--- src/rtl/fifo_pkg.sv ---
// Pointer helpers shared by the read- and write-side FIFO controllers.
// Functions work on a wide zero-extended value; callers truncate back to ADDRSIZE+1 bits.
package fifo_pkg;

  localparam int PTR_MAX = 32;

  typedef logic [PTR_MAX-1:0] ptr_t;

  function automatic int unsigned fifo_depth(input int unsigned addrsize);
    return 32'd1 << addrsize;
  endfunction

  function automatic ptr_t bin2gray(input ptr_t b);
    return b ^ (b >> 1);
  endfunction

  // Zero upper bits leave the prefix-XOR unchanged, so any pointer width decodes correctly.
  function automatic ptr_t gray2bin(input ptr_t g);
    ptr_t b;
    b[PTR_MAX-1] = g[PTR_MAX-1];
    for (int i = PTR_MAX - 2; i >= 0; i--) begin
      b[i] = b[i+1] ^ g[i];
    end
    return b;
  endfunction

endpackage

--- src/rtl/gray_sync2.sv ---
// Two-flop synchroniser for a Gray-coded pointer crossing into the clk domain.
module gray_sync2 #(
  parameter int WIDTH = 5
) (
  input  logic             clk,
  input  logic             rst,
  input  logic [WIDTH-1:0] d,
  output logic [WIDTH-1:0] q
);

  logic [WIDTH-1:0] meta;

  // NOTE: synchroniser flops get the async reset so both domains restart from pointer 0 together.
  always_ff @(posedge clk or posedge rst) begin
    if (rst) begin
      meta <= '0;
      q    <= '0;
    end else begin
      meta <= d;
      q    <= meta;
    end
  end

endmodule

--- src/rtl/fifo_rd_ctrl.sv ---
// Read-side pointer/flag controller of the dual-clock FIFO (rclk domain).
// Define FIFO_RD_WPTR_SYNC_EN to synchronise wptr_gray internally (adds 2 rclk of write visibility latency).
module fifo_rd_ctrl
  import fifo_pkg::*;
#(
  parameter int ADDRSIZE  = 4,
  parameter int AE_THRESH = 2
) (
  input  logic                rclk,
  input  logic                rst,
  input  logic                rd_en,
  input  logic [ADDRSIZE:0]   wptr_gray,
  output logic [ADDRSIZE-1:0] rd_addr,
  output logic [ADDRSIZE:0]   rptr_gray,
  output logic                empty,
  output logic                almost_empty,
  output logic [ADDRSIZE:0]   rd_level,
  output logic                underflow
);

  localparam int PW = ADDRSIZE + 1;
  localparam logic [ADDRSIZE:0] AE_LIMIT = PW'(AE_THRESH);

  logic [ADDRSIZE:0] wq;
  logic [ADDRSIZE:0] wbin;
  logic [ADDRSIZE:0] rbin;
  logic [ADDRSIZE:0] rbin_next;
  logic [ADDRSIZE:0] rgray_next;
  logic [ADDRSIZE:0] level_next;
  logic              rd_fire;

`ifdef FIFO_RD_WPTR_SYNC_EN
  gray_sync2 #(.WIDTH(PW)) u_wptr_sync (
    .clk (rclk),
    .rst (rst),
    .d   (wptr_gray),
    .q   (wq)
  );
`else
  assign wq = wptr_gray;
`endif

  // Registered empty gates the read, so nothing is consumed while empty is shown.
  assign rd_fire    = rd_en & ~empty;
  assign rbin_next  = rbin + {{ADDRSIZE{1'b0}}, rd_fire};
  assign rgray_next = PW'(bin2gray(ptr_t'(rbin_next)));
  assign wbin       = PW'(gray2bin(ptr_t'(wq)));
  assign level_next = wbin - rbin_next;
  assign rd_addr    = rbin[ADDRSIZE-1:0];

  // NOTE: sequential state uses non-blocking assignments so every flop samples pre-edge values.
  always_ff @(posedge rclk or posedge rst) begin
    if (rst) begin
      rbin         <= '0;
      rptr_gray    <= '0;
      rd_level     <= '0;
      empty        <= 1'b1;
      almost_empty <= 1'b1;
      underflow    <= 1'b0;
    end else begin
      rbin         <= rbin_next;
      rptr_gray    <= rgray_next;
      rd_level     <= level_next;
      empty        <= (rgray_next == wq);
      almost_empty <= (level_next <= AE_LIMIT);
      underflow    <= rd_en & empty;
    end
  end

endmodule

--- config.mk ---
export PLATFORM = ihp-sg13g2
export DESIGN_NAME = fifo_rd_ctrl
export DESIGN_NICKNAME = d
export VERILOG_FILES = /design/src/rtl/fifo_pkg.sv /design/src/rtl/gray_sync2.sv /design/src/rtl/fifo_rd_ctrl.sv
export SDC_FILE = /design/constraint.sdc
export NUM_CORES = 1
export LEC_CHECK = 0
export BUFFER_PORTS_ARGS = -buffer_cell sg13g2_buf_2
export CORE_ASPECT_RATIO = 1.1
export CORE_MARGIN = 20
export CORE_UTILIZATION = 44
export DETAILED_ROUTE_END_ITERATION = 6
export HOLD_SLACK_MARGIN = 0.12
export PLACE_DENSITY = 0.64
export SKIP_CTS_REPAIR_TIMING = 1
export SYNTH_ARGS = -nofsm -noshare
export SYNTH_HDL_FRONTEND = slang
export SYNTH_SLANG_ARGS = --single-unit
--- constraint.sdc ---
create_clock -name rclk -period 4.6 [get_ports rclk]
set_input_delay 0.69 -clock rclk [delete_from_list [all_inputs] [get_ports rclk]]
set_output_delay 0.69 -clock rclk [all_outputs]
set_load 0.02 [all_outputs]
==> flow_results.org, run 1 <==
** Status
- The flow ran to the end, and the final reports show no timing, DRC or antenna violations.

** Logic synthesis
- Sequential cells were found to cover between 30% and 40% of the synthesized design area.
- The most common cell in the synthesized netlist is sg13g2_xnor2_1.
- In this run the cell area of the synthesized design comes to 2260 um2.
- Compound-gate portion of the synthesized area :: 14.5%
- Counting instances in the post-synthesis netlist gives the leading cell types as sg13g2_xnor2_1, sg13g2_dfrbpq_1, sg13g2_inv_1.
- Main combinational cell family by area after synthesis :: simple AND/OR/NAND/NOR gates
- Biggest area consumer among synthesized cells :: sg13g2_dfrbpq_1
- Post-synthesis simple-gate area fraction :: 20.9%
- In the post-synthesis netlist, the biggest area contributors are sg13g2_dfrbpq_1, sg13g2_xnor2_1, sg13g2_nand3_1.
- Post-synthesis share of cell area spent on xor and xnor gates :: ~18%
- The most used flip-flop cell after synthesis is sg13g2_dfrbpq_1.
- For this run, the number of Yosys warnings is 1.
- Number of different library cells in the post-synthesis netlist :: 25
- Area share of the largest cell type after synthesis :: 36.9%
- Of the post-synthesis cell area, the part taken by muxes is less than 1%.
- Number of storage elements in the synthesis netlist :: 17
- When the netlist entered floorplanning its net count stood at 162.
- Counting every instance in the synthesized netlist gives 154.
- A synthesized cell averages 14.7 um2.

** Floorplanning
- Measured along the x axis, the die boundary spans between 100 and 150 um.
- Core Footprint :: between 4000 and 5000 um2
- Die Area :: roughly 12000 um2
- The floorplan has 19 rows.
- Vertical die dimension :: between 100 and 150 um
- For this design the top-level I/O count stands at 25.
- Tap insertion was completed with 0 tapcells.
- The initial utilization of the core area, before any placement, comes to a little under half.

** Critical path
- The worst setup path is captured at a register.
- Measured in cells, the most critical reg-to-reg path has a length of 8.
- The worst register-to-register path begins at empty.
- Max Fanout on Critical Path :: 7
- Category of the critical setup timing path :: in2reg
- Setup slack, reg-to-reg :: 2.64 ns
- Data on the critical path arrives at its endpoint at 2.35 ns.
- Data on the critical path is required at its endpoint by 4.67 ns.
- STA classifies the critical path startpoint as an input pin.
- The worst register-to-register path ends at rd_level[4].

** Placed design
- Detailed placement finished with a half-perimeter wire length of 3360 um.
- Total cell area at the placement stage :: approximately 2400 um2
- In this run, placement finished with an instance count of between 150 and 200.
- The count of buffers added on input and output ports is 24.
- Routability congestion estimate :: 0.530
- Dpl ws :: 2.14 ns

** Clocking
- CTS buffer count :: 5
- Clock Tree Root :: sg13g2_buf_4
- For this design, the sink count on the clock tree is 17.
- Clock-pin slew was measured on the worst setup and hold paths at 0.04 ns.
- The clock tree synthesis step divided the H-tree into 2 levels.
- Clock latency on the worst-skew pair, taken at its later pin, is around 0.19 ns.
- TritonCTS built the clock tree.
- Counting along the longest clock path gives a buffer depth of 2.

** GRT
- The total overflow left after global routing is 0.
- Number of antenna violations at the first check in global routing :: 0
- Across every metal layer, demand over resource in global routing totals 4.83%.
- The via count of the first global-routing pass is 1088.
- Entering global routing, the biggest net connects 9 pins.
- Global-route wire length before repair :: about 6600 um

** Finish
- Fill cell count :: 290
- In the final layout, the multi-input gates occupy 1220 um2.
- Registers take 833 um2.
- Diodes inserted :: 0
- The finished layout holds 187 standard cells, fillers aside.
- The finished cells cover ~2500 um2.
- The final layout contains 194 nets.
- The post-route netlist has 16.0% of its cells at a drive strength greater than 1.
- Area Overhead vs Synth :: 11.6%

** Detailed routing
- Initial DRC count :: 84
- Via-to-Cell Ratio :: 6.13
- Count of vias placed by the detailed router :: 1147
- DR DRC count :: 0
- After detailed routing, the total wire length is 4180 um.
- Routed wire length per instance :: 22.3 um
- Once detail routing completed, the nets flagged for antenna violations numbered 0.
- The first detailed-routing pass ran for 4 iterations.

** Pwr
- Pwr per Cell Area :: about 310 nW/um2
- PnR Total Power :: roughly 0.0008 W
- Summed over all cells, the static leakage comes to between 150 and 200 nW.
- The worst-case IR drop observed on VDD is 3230 uV.

** Hold path
- Along the worst hold path, the cell count comes to 1.
- Worst min-delay path endpoint :: underflow
- The worst hold path belongs to the class reg2reg.
- The worst hold path begins at empty.

** STA
- Max-slew headroom :: between 80% and 90%
- Max-fanout violation count :: 0
- Setup TNS Final :: 0 ns
- The smallest clock period supported by the final layout is computed as 2.28 ns.
- Maximum operating frequency :: 0.439 GHz
- The number of max-slew violations in the final report came to 0.
- Worst setup margin :: 2.32 ns
- At the pin with the least slew margin, the transition time is ~0.42 ns.
- Final Hold Violating Endpoints :: 0
- Between clock sinks in the finished design, the worst skew comes to approximately 0.0044 ns.
- Fin crit share :: 49.6%
- Setup repair after global routing left no endpoint under its margin.
- Setup violations remaining at the end of the flow were counted as 0.

** Job
- The tool flagged a number of max-cap violations equal to 0.
[layout by cell type, fill, tap and decap left out]
cell type and n:
sg13g2_buf_2 24, sg13g2_xnor2_1 23, sg13g2_inv_1 17, sg13g2_dfrbpq_1 17, sg13g2_nand3_1 12, sg13g2_o21ai_1 11, sg13g2_buf_1 11, sg13g2_nor2_1 10
sg13g2_nand2_1 9, sg13g2_a21oi_1 8, sg13g2_nor3_1 8, sg13g2_xor2_1 5, sg13g2_a221oi_1 5, sg13g2_buf_4 5, sg13g2_nand4_1 4, sg13g2_a21o_1 4
sg13g2_and2_1 3, sg13g2_a22oi_1 3, sg13g2_or2_1 2, sg13g2_nand3b_1 2, sg13g2_nor3_2 1, sg13g2_and3_1 1, sg13g2_mux2_1 1, sg13g2_nor2b_1 1
[metrics by stage]
stage	util, %	hold slack, ns
after detailed placement	50.0	0.294
final	51.8	0.308
after global routing	51.8	0.319
after floorplan	-	0.262
after CTS	51.8	0.313
after global placement	50.0	0.280
[critical path, cell delays in order]
cell and delay (ns):
sg13g2_buf_2 0.07, sg13g2_and2_1 0.14, sg13g2_buf_1 0.15, sg13g2_nand4_1 0.39, sg13g2_xnor2_1 0.37, sg13g2_nand3_1 0.17
sg13g2_a21o_1 0.15, sg13g2_mux2_1 0.13, sg13g2_xnor2_1 0.09
[routing by layer]
metal	vias up	track usage (%)	wire, um
Metal5	-	0	0
Metal4	0	0	71
Metal2	527	13.3	2270
Metal1	601	-	-
Metal3	19	7.12	1830
[cell families after synthesis]
group           count (synthesis)
xor+xnor                       28
simple gates                   53
buf+inv                        24
flops                          17
mux                             1
compound gates                 31
[worst max path at each step]
stage / from / endpoint / slack, ns / cells after the start
2_1_floorplan: wptr_gray[4] / rd_level[4] / 2.53 / 9
4_1_cts: rd_en / rd_level[4] / 2.34 / 9
5_1_grt: rd_en / rd_level[4] / 2.22 / 9
3_3_place_gp: rd_en / rd_level[4] / 2.16 / 9
3_5_place_dp: rd_en / rd_level[4] / 2.14 / 9
6_report: rd_en / rd_level[4] / 2.32 / 9
[report_power, final]
part	total, W	switching (W)	internal, W
registers	0.000334	0.0000332	0.000301
logic	0.000381	0.000223	0.000158
clock network	0.0000772	0.0000353	0.0000418
[registers in the layout, indices dropped and copies added (netlist names)]
name / flops
almost_empty: 1
empty: 1
rbin: 5
rd_level: 5
rptr_gray: 4
underflow: 1
[cell type report]
cell class              instances  share of cell area (%)
inverters                      14                    3.02
multi-input cells             113                    48.6
repair buffers                 35                    11.8
clock buffers                   5                    2.88
clock inverters                 3                   0.648
flip-flops and latches         17                    33.0
(Power assumes the default switching activity.)
==> run 2, diff against run 1 <==
ABC_AREA = 1   (was not set)
CORE_AREA = 20 20 83 86   (was not set)
CORE_ASPECT_RATIO = not set   (was 1.1)
CORE_MARGIN = not set   (was 20)
CORE_UTILIZATION = not set   (was 44)
DIE_AREA = 0 0 103 106   (was not set)
PLACE_DENSITY = 0.63   (was 0.64)
clock period = 2.3 ns   (was 4.6 ns; I/O delays follow)
==> flow_results.org, run 2 <==
** STA
- Setup TNS Final :: 0 ns
- Tightest hold margin :: 0.277 ns
- Maximum operating frequency :: 0.721 GHz
- Fin crit share :: 60.3%
- Clock period minus worst slack :: 1.39 ns
- The number of max-slew violations in the final report was 0.
- Final Hold Violating Endpoints :: 0
- Clock skew on the completed layout was measured at 0.00890 ns.
- Number of setup violations in the final report :: 0
- Max-fanout violation count :: 0
- At the pin with the least slew margin, the transition time is ~0.22 ns.
- Worst setup margin :: about 0.91 ns
- Max-slew headroom :: around nine tenths
- Setup repair after global routing left no endpoint under its margin.

** Pwr
- For this design the static power due to leakage is approximately 130 nW.
- Power comes to 0.00138 W.
- The worst-case IR drop observed on VDD is 4300 uV.
- For this design the ratio of total power to cell area is 737 nW/um2.

** Clocking
- TritonCTS built the clock tree.
- Counting the buffers created by CTS gives 5.
- Clock slew at the register clock pins of the worst setup and hold paths :: approximately 0.050 ns
- The tree is rooted in a sg13g2_buf_2.
- In this run the number of H-tree levels came out at 2.
- The longest clock path from root to sink contains 2 buffers.
- The later pin in the worst-skew pair is clocked with a latency of 0.19 ns.
- Counting every sink on the clock net gives 17.

** Critical path
- The worst setup path is launched from a register.
- The critical path goes through nand2_2 > nor2b_2 > and2_1 > inv_1 > nor2_2 > inv_1 > nand2b_1 > nand2_1 > xnor2_1 > nand3_1 > nand2_1 > nand2_1 > nand2_1 > nand2_1.
- The slowest stage of the critical path is the sg13g2_dfrbpq_1 cell.
- STA classifies the critical path endpoint as a register.
- The critical path is of the reg2reg type.
- Data arrival, critical path :: roughly 1.5 ns
- STA puts the critical path data required time at 2.37 ns.
- Crit path largest cell delay :: 0.21 ns
- Among the stages of the critical path, the cell type that occurs most often is sg13g2_nand2_1.
- Of all nets on the critical path, the largest fanout is 4.

** GRT
- In the global route stage, Metal3 resource usage came out at 5.73%.
- Maximum number of pins on one net before global-route repair :: 9
- The via count of the first global-routing pass came to about 700.
- Total GRT Usage :: 3.54%
- Peak-usage layer in the global routing report :: Metal2
- Global-route wire length before repair :: 4080 um
- Metal4 track utilization from global routing :: 0%
- Global routing finished with a remaining overflow of 0.
- Global routing consumed, on the Metal2 layer, 8.87% of the routing resources.
- Number of antenna violations at the first check in global routing :: 0

** Job
- Max-cap violations in this run came to 0.

** Floorplanning
- Tapcells inserted :: 0
- For this design the top-level I/O count stands at 25.
- The die is 106 um tall.
- The die covers 10900 um2.
- Once the floorplan was initialized, standard cells occupied 41.7% of the core.
- Row count :: 16
- The die is 103 um wide.
- Core Footprint :: 3770 um2

** Logic synthesis
- Total of warnings raised by yosys :: 1
- The most used flip-flop cell after synthesis is sg13g2_dfrbpq_1.
- Synthesized cell area :: 1570 um2
- Top post-synthesis cells by area :: sg13g2_dfrbpq_1, sg13g2_xnor2_1, sg13g2_nand2_1
- Mean instance size in the synthesized netlist :: 16.4 um2
- In this run, synthesis produced a sequential element count of 17.
- The cell count after synthesis came out at 96.
- Most frequent cells after synthesis :: sg13g2_dfrbpq_1, sg13g2_inv_1, sg13g2_nand2_1, sg13g2_xnor2_1
- When the netlist entered floorplanning its net count stood at 104.
- Biggest area consumer among synthesized cells :: sg13g2_dfrbpq_1
- Sequential area share after synthesis :: between 50% and 60%
- Number of different library cells in the post-synthesis netlist :: 16
- The synthesized design devotes to its leading area cell type 52.9% of total area.

** Finish
- Commonest non-fill, non-tap cell in the layout :: sg13g2_buf_2
- After the last flow step, the layout net total stands at 137.
- Area Overhead vs Synth :: 18.7%
- Cells with a size suffix above 1 make up 31.5% of the layout.
- Most frequent cells in the layout :: sg13g2_buf_2, sg13g2_inv_1, sg13g2_dfrbpq_1
- Largest registers ranked by flip-flop count :: rbin: 5 flops, rd_level: 5 flops, rptr_gray: 4 flops
- Diodes inserted :: 0

** Detailed routing
- Via-to-Cell Ratio :: 4.80
- Summing over every cut layer, the via total after detailed routing is 624.
- The routed design has 2450 um of wire.
- The first routing iteration left 19 violations.
- First-pass detailed-route iteration total :: 3
- The count of nets left with antenna violations once routing finished came out at 0.
- After detailed routing, the average wire length per cell comes to 18.8 um.
- DR DRC count :: 0

** Placed design
- After legalization and detailed placement, the total HPWL measured 2050 um.
- Routability congestion estimate :: 0.494
- Dpl ws :: 0.718 ns
- The count of buffers added on input and output ports is 24.

** Status
- The run finished with clean final reports.

** Hold path
- Class of the tightest hold or removal check :: reg2reg
[run 2: through the flow]
| stage | area [um2] | utilization [%] | cells |
|---|---|---|---|
| 5_1_grt | 1870 | 49.5 | 130 |
| 3_5_place_dp | 1810 | 47.9 | 122 |
| 6_report | 1870 | 49.5 | 130 |
| 2_1_floorplan | 1570 | - | 96 |
| 4_1_cts | 1870 | 49.5 | 130 |
| 3_3_place_gp | 1810 | 47.9 | 122 |
[run 2: kinds of logic (layout without fill, tap and decap cells)]
logic type | after synthesis | count (layout) | synth area share, %
xor gates and xnor gates | 17 | 17 | 15.7
and+or+nand+nor | 43 | 43 | 24.3
buffers and inverters | 18 | 52 | 6.57
DFF | 17 | 17 | 52.9
AOI/OAI and AO/OA | 1 | 1 | 0.576
[run 2: power by group]
| part | switching, W | internal, W |
|---|---|---|
| clock | 0.0000659 | 0.0000470 |
| combinational | 0.000356 | 0.000268 |
| sequential | 0.0000329 | 0.000608 |
| total | 0.000455 | 0.000923 |
[run 2: path summary, 6_finish.rpt]
path                       startpoint      endpoint  slack [ns]  cells after the start
setup / recovery                empty  almost_empty        0.91                     14
hold / removal                  empty     underflow        0.28                      1
setup reg to reg                empty  almost_empty        0.91                     14
hold reg to reg                 empty     underflow        0.28                      1
max in group asynchronous         rst  rptr_gray[1]        1.55                      3
min in group asynchronous         rst     underflow        0.46                      2
[run 2: layer usage]
layer / wire, um / vias up
Metal5: 0 / -
Metal4: 11 / 0
Metal3: 1080 / 4
Metal2: 1360 / 256
Metal1: - / 364
[run 2: layout make-up]
type | count | area, um2
clock inverters | 3 | 16.3
repair buffers | 26 | 232
fillers | 234 | 1910
inverters | 18 | 103
flip-flops and latches | 17 | 833
multi-input cells | 61 | 639
clock buffers | 5 | 45.4
[run 2: worst max-delay path, delay by kind of cell, from the launching register on]
family	cells	cell delay (ns)
and+or+nand+nor	11	0.84
xor gates and xnor gates	1	0.14
DFF	1	0.21
buffers and inverters	2	0.10
==> run 3, diff against run 2 <==
ABC_AREA = 0   (was 1)
CORE_AREA = not set   (was 20 20 83 86)
CORE_ASPECT_RATIO = 1.1   (was not set)
CORE_MARGIN = 20   (was not set)
CORE_UTILIZATION = 44   (was not set)
DIE_AREA = not set   (was 0 0 103 106)
PLACE_DENSITY = 0.64   (was 0.63)
clock period = 1.45 ns   (was 2.3 ns; I/O delays follow)
==> flow_results.org, run 3 (same netlist as run 1, synthesis figures left out) <==
** Status
- Run status :: completed

** Placed design
- Port Buffers :: 24
- Routability congestion estimate :: ~0.52
- DP Wirelength :: 3640 um

** STA
- Clock period minus worst slack :: ~1.4 ns
- Number of setup violations in the final report :: 0
- Unrepaired setup endpoints after global routing :: true
- Final Hold Violating Endpoints :: 0
- Based on the critical path, the design can be clocked at up to 0.706 GHz.
- The worst pin sits at a relative slew slack of 90.8%.
- The final critical path takes up 97.7% of the cycle.
- At the pin with the least slew margin, the transition time is 0.230 ns.
- On the final layout, the worst clock skew is 0.00384 ns.
- Pins over their slew limit :: 0
- Across all hold checks on the routed design, the worst slack comes to 0.272 ns.
- The number of max-fanout violations in the final report is 0.

** Pwr
- In this run the power density over the cells is 975 nW/um2.
- Psw :: around 0.00099 W
- The analysis attributes to cell leakage a power of 142 nW.
- Sequential cells account for between 40 and 50% of the total power.
- Gate power share :: 51.1%
- Clock network power share :: under 10%
- Cell internal power was estimated by the tool at 0.00169 W.
- Of the total power, the share spent switching nets is a little under two fifths.
- Peak supply drop :: 9110 uV

** Floorplanning
- The die is between 100 and 150 um wide.
- The die covers about 12000 um2.
- Core Footprint :: 4860 um2
- Tap insertion was completed with 0 tapcells.
- The die is 115 um tall.
- The floorplan has 19 rows.
- Initial cell density of the core :: 46.5%
- Top-level port count :: 25

** Finish
- Commonest non-fill, non-tap cell in the layout :: sg13g2_buf_1
- Cells fill between 50% and 60% of the core in the end.
- The layout has around 290 filler cells.
- The area growth from synthesis to layout is 21.7%.
- Diodes inserted :: 0
- Fraction of final layout cells sized beyond drive strength 1 :: a little under a fifth
- The top cell types in the final layout, fill and taps aside, are sg13g2_buf_1, sg13g2_buf_2, sg13g2_xnor2_1.
- After the last flow step, the layout net total stands at 222.
- Largest registers ranked by flip-flop count :: rbin: 5 flops, rd_level: 5 flops, rptr_gray: 4 flops

** Clocking
- For this design, the sink count on the clock tree is 17.
- CTS buffer count :: 5
- The clock tree synthesis step divided the H-tree into 2 levels.
- Clock tree from TritonCTS :: built
- Clock-pin slew was measured on the worst setup and hold paths at 0.04 ns.
- In this run the clock root is driven by a sg13g2_buf_4.
- CTS max path bufs :: 2
- Clock latency on the worst-skew pair, taken at its later pin, is around 0.18 ns.

** GRT
- Remaining Overflow, GRT :: 0
- Global-route wire length before repair :: between 7000 and 8000 um
- Entering global routing, the biggest net connects 9 pins.
- The number of antenna violations at the first check in global routing was 0.
- The via count of the first global-routing pass is 1240.
- Global routing used 5.29% of the available tracks.

** Hold path
- Class of the tightest hold or removal check :: in2reg
- Hold Crit Depth :: 3
- In this run the most critical hold path is launched from wptr_gray[2].
- The worst hold path terminates at empty.

** Detailed routing
- The final layout contains routed wiring with a total length of 4570 um.
- The routed layout has 1254 vias.
- Routed wire length per instance :: 21.3 um
- Initial DRC count :: 84
- Metal2 layer wirelength in the final routing :: 2570 um
- DR DRC count :: 0
- Metal4 WL :: 107 um
- After detailed routing, the number of vias per cell comes to 5.83.
- The highest layer touched by signal routing is Metal4.
- Detail Route Antenna Nets :: 0
- First-pass detailed-route iteration total :: 4
- The routed design uses 1890 um of Metal3 wire.

** Critical path
- Max Fanout on Critical Path :: 4
- The critical path goes through buf_2 > xnor2_1 > xnor2_1 > buf_1 > nor3_1 > a221oi_1 > buf_2 > nand3_1 > buf_2 > o21ai_1 > nand3b_1 > nand4_1.
- Setup slack, reg-to-reg :: 0.05 ns
- At the worst endpoint, the required time is 1.51 ns.
- Endpoint kind of the worst setup timing path :: register
- FF-to-FF path depth :: 11
- For this run, the slowest stage of the critical path takes ~0.19 ns.
- On the critical path the largest part of the delay comes from buffers and inverters.
- The critical path is of the in2reg type.
- The largest individual stage delay along the critical path comes from the cell sg13g2_xnor2_1.
- Data on the critical path arrives at its endpoint at 1.48 ns.
- Top cell by count, worst path :: sg13g2_buf_2
- Startpoint Class :: input pin
- Critical register-to-register path startpoint :: empty
- The number of buffers and inverters on the critical path is 4.
- Capturing point of the worst reg2reg path :: almost_empty

** Job
- Max-cap violations :: 0
[run 3: changes by cell type in the layout (fill, tap and decap cells not counted), sizes merged, moves of 4 or more]
cell    delta
a21oi      +7
a221oi     +5
buf       +37
nor2       +7
nand4      +4
o21ai     +11
inv        -4
nand2     -14
a21o       +4
nand2b     -4
nor3       +8
xnor2      +9
[run 3: worst reg2reg max path, stage delays in order (launching register included)]
cell,delay (ns)
sg13g2_dfrbpq_1,0.18
sg13g2_and2_2,0.11
sg13g2_buf_1,0.08
sg13g2_nor2_1,0.06
sg13g2_o21ai_1,0.09
sg13g2_a221oi_1,0.14
sg13g2_buf_2,0.12
sg13g2_nand3_1,0.13
sg13g2_buf_2,0.12
sg13g2_o21ai_1,0.04
sg13g2_nand3b_1,0.15
sg13g2_nand4_1,0.08
[run 3: power groups by stage]
stage          Clock [W]  Combinational [W]  Sequential (W)
2_1_floorplan          0           0.000800         0.00114
3_3_place_gp           0            0.00128         0.00107
3_5_place_dp           0            0.00132         0.00108
4_1_cts         0.000242            0.00132         0.00107
5_1_grt         0.000269            0.00152         0.00109
6_report        0.000238            0.00137         0.00107
[run 3: how the worst max path moves through the flow]
stage	startpoint	end	slack, ns	cells after the start
final	wptr_gray[3]	almost_empty	0.03	12
after global routing	empty	almost_empty	-0.06	10
after CTS	rbin[1]	almost_empty	-0.02	9
after detailed placement	wptr_gray[3]	almost_empty	-0.15	11
after global placement	wptr_gray[3]	almost_empty	-0.06	11
after floorplan	wptr_gray[4]	rd_level[4]	-0.15	9
[run 3: area by class of cell]
cell class | instances | area, um2 | share of cell area (%)
Inverter | 14 | 76.2 | 2.77
Timing Repair Buffer | 63 | 510 | 18.5
Clock inverter | 3 | 16.3 | 0.594
Sequential cell | 17 | 836 | 30.4
Multi-Input combinational cell | 113 | 1240 | 45.0
Clock buffer | 5 | 72.6 | 2.64
[run 3: per-stage QoR]
step	instance area, um2	power, W	instances	setup TNS [ns]	setup slack, ns
after global placement	2600	0.00235	202	-0.102	-0.0594
final	2750	0.00268	215	0	0.0334
after floorplan	2260	0.00194	154	-0.292	-0.150
after global routing	2750	0.00288	215	-0.157	-0.0604
after CTS	2690	0.00263	210	-0.0153	-0.0153
after detailed placement	2600	0.00239	202	-0.269	-0.151
[run 3: routing by layer]
layer / global-route usage (%) / vias up
Metal4: 0 / 0
Metal1: - / 657
Metal3: 7.72 / 27
Metal5: 0 / -
Metal2: 14.6 / 570
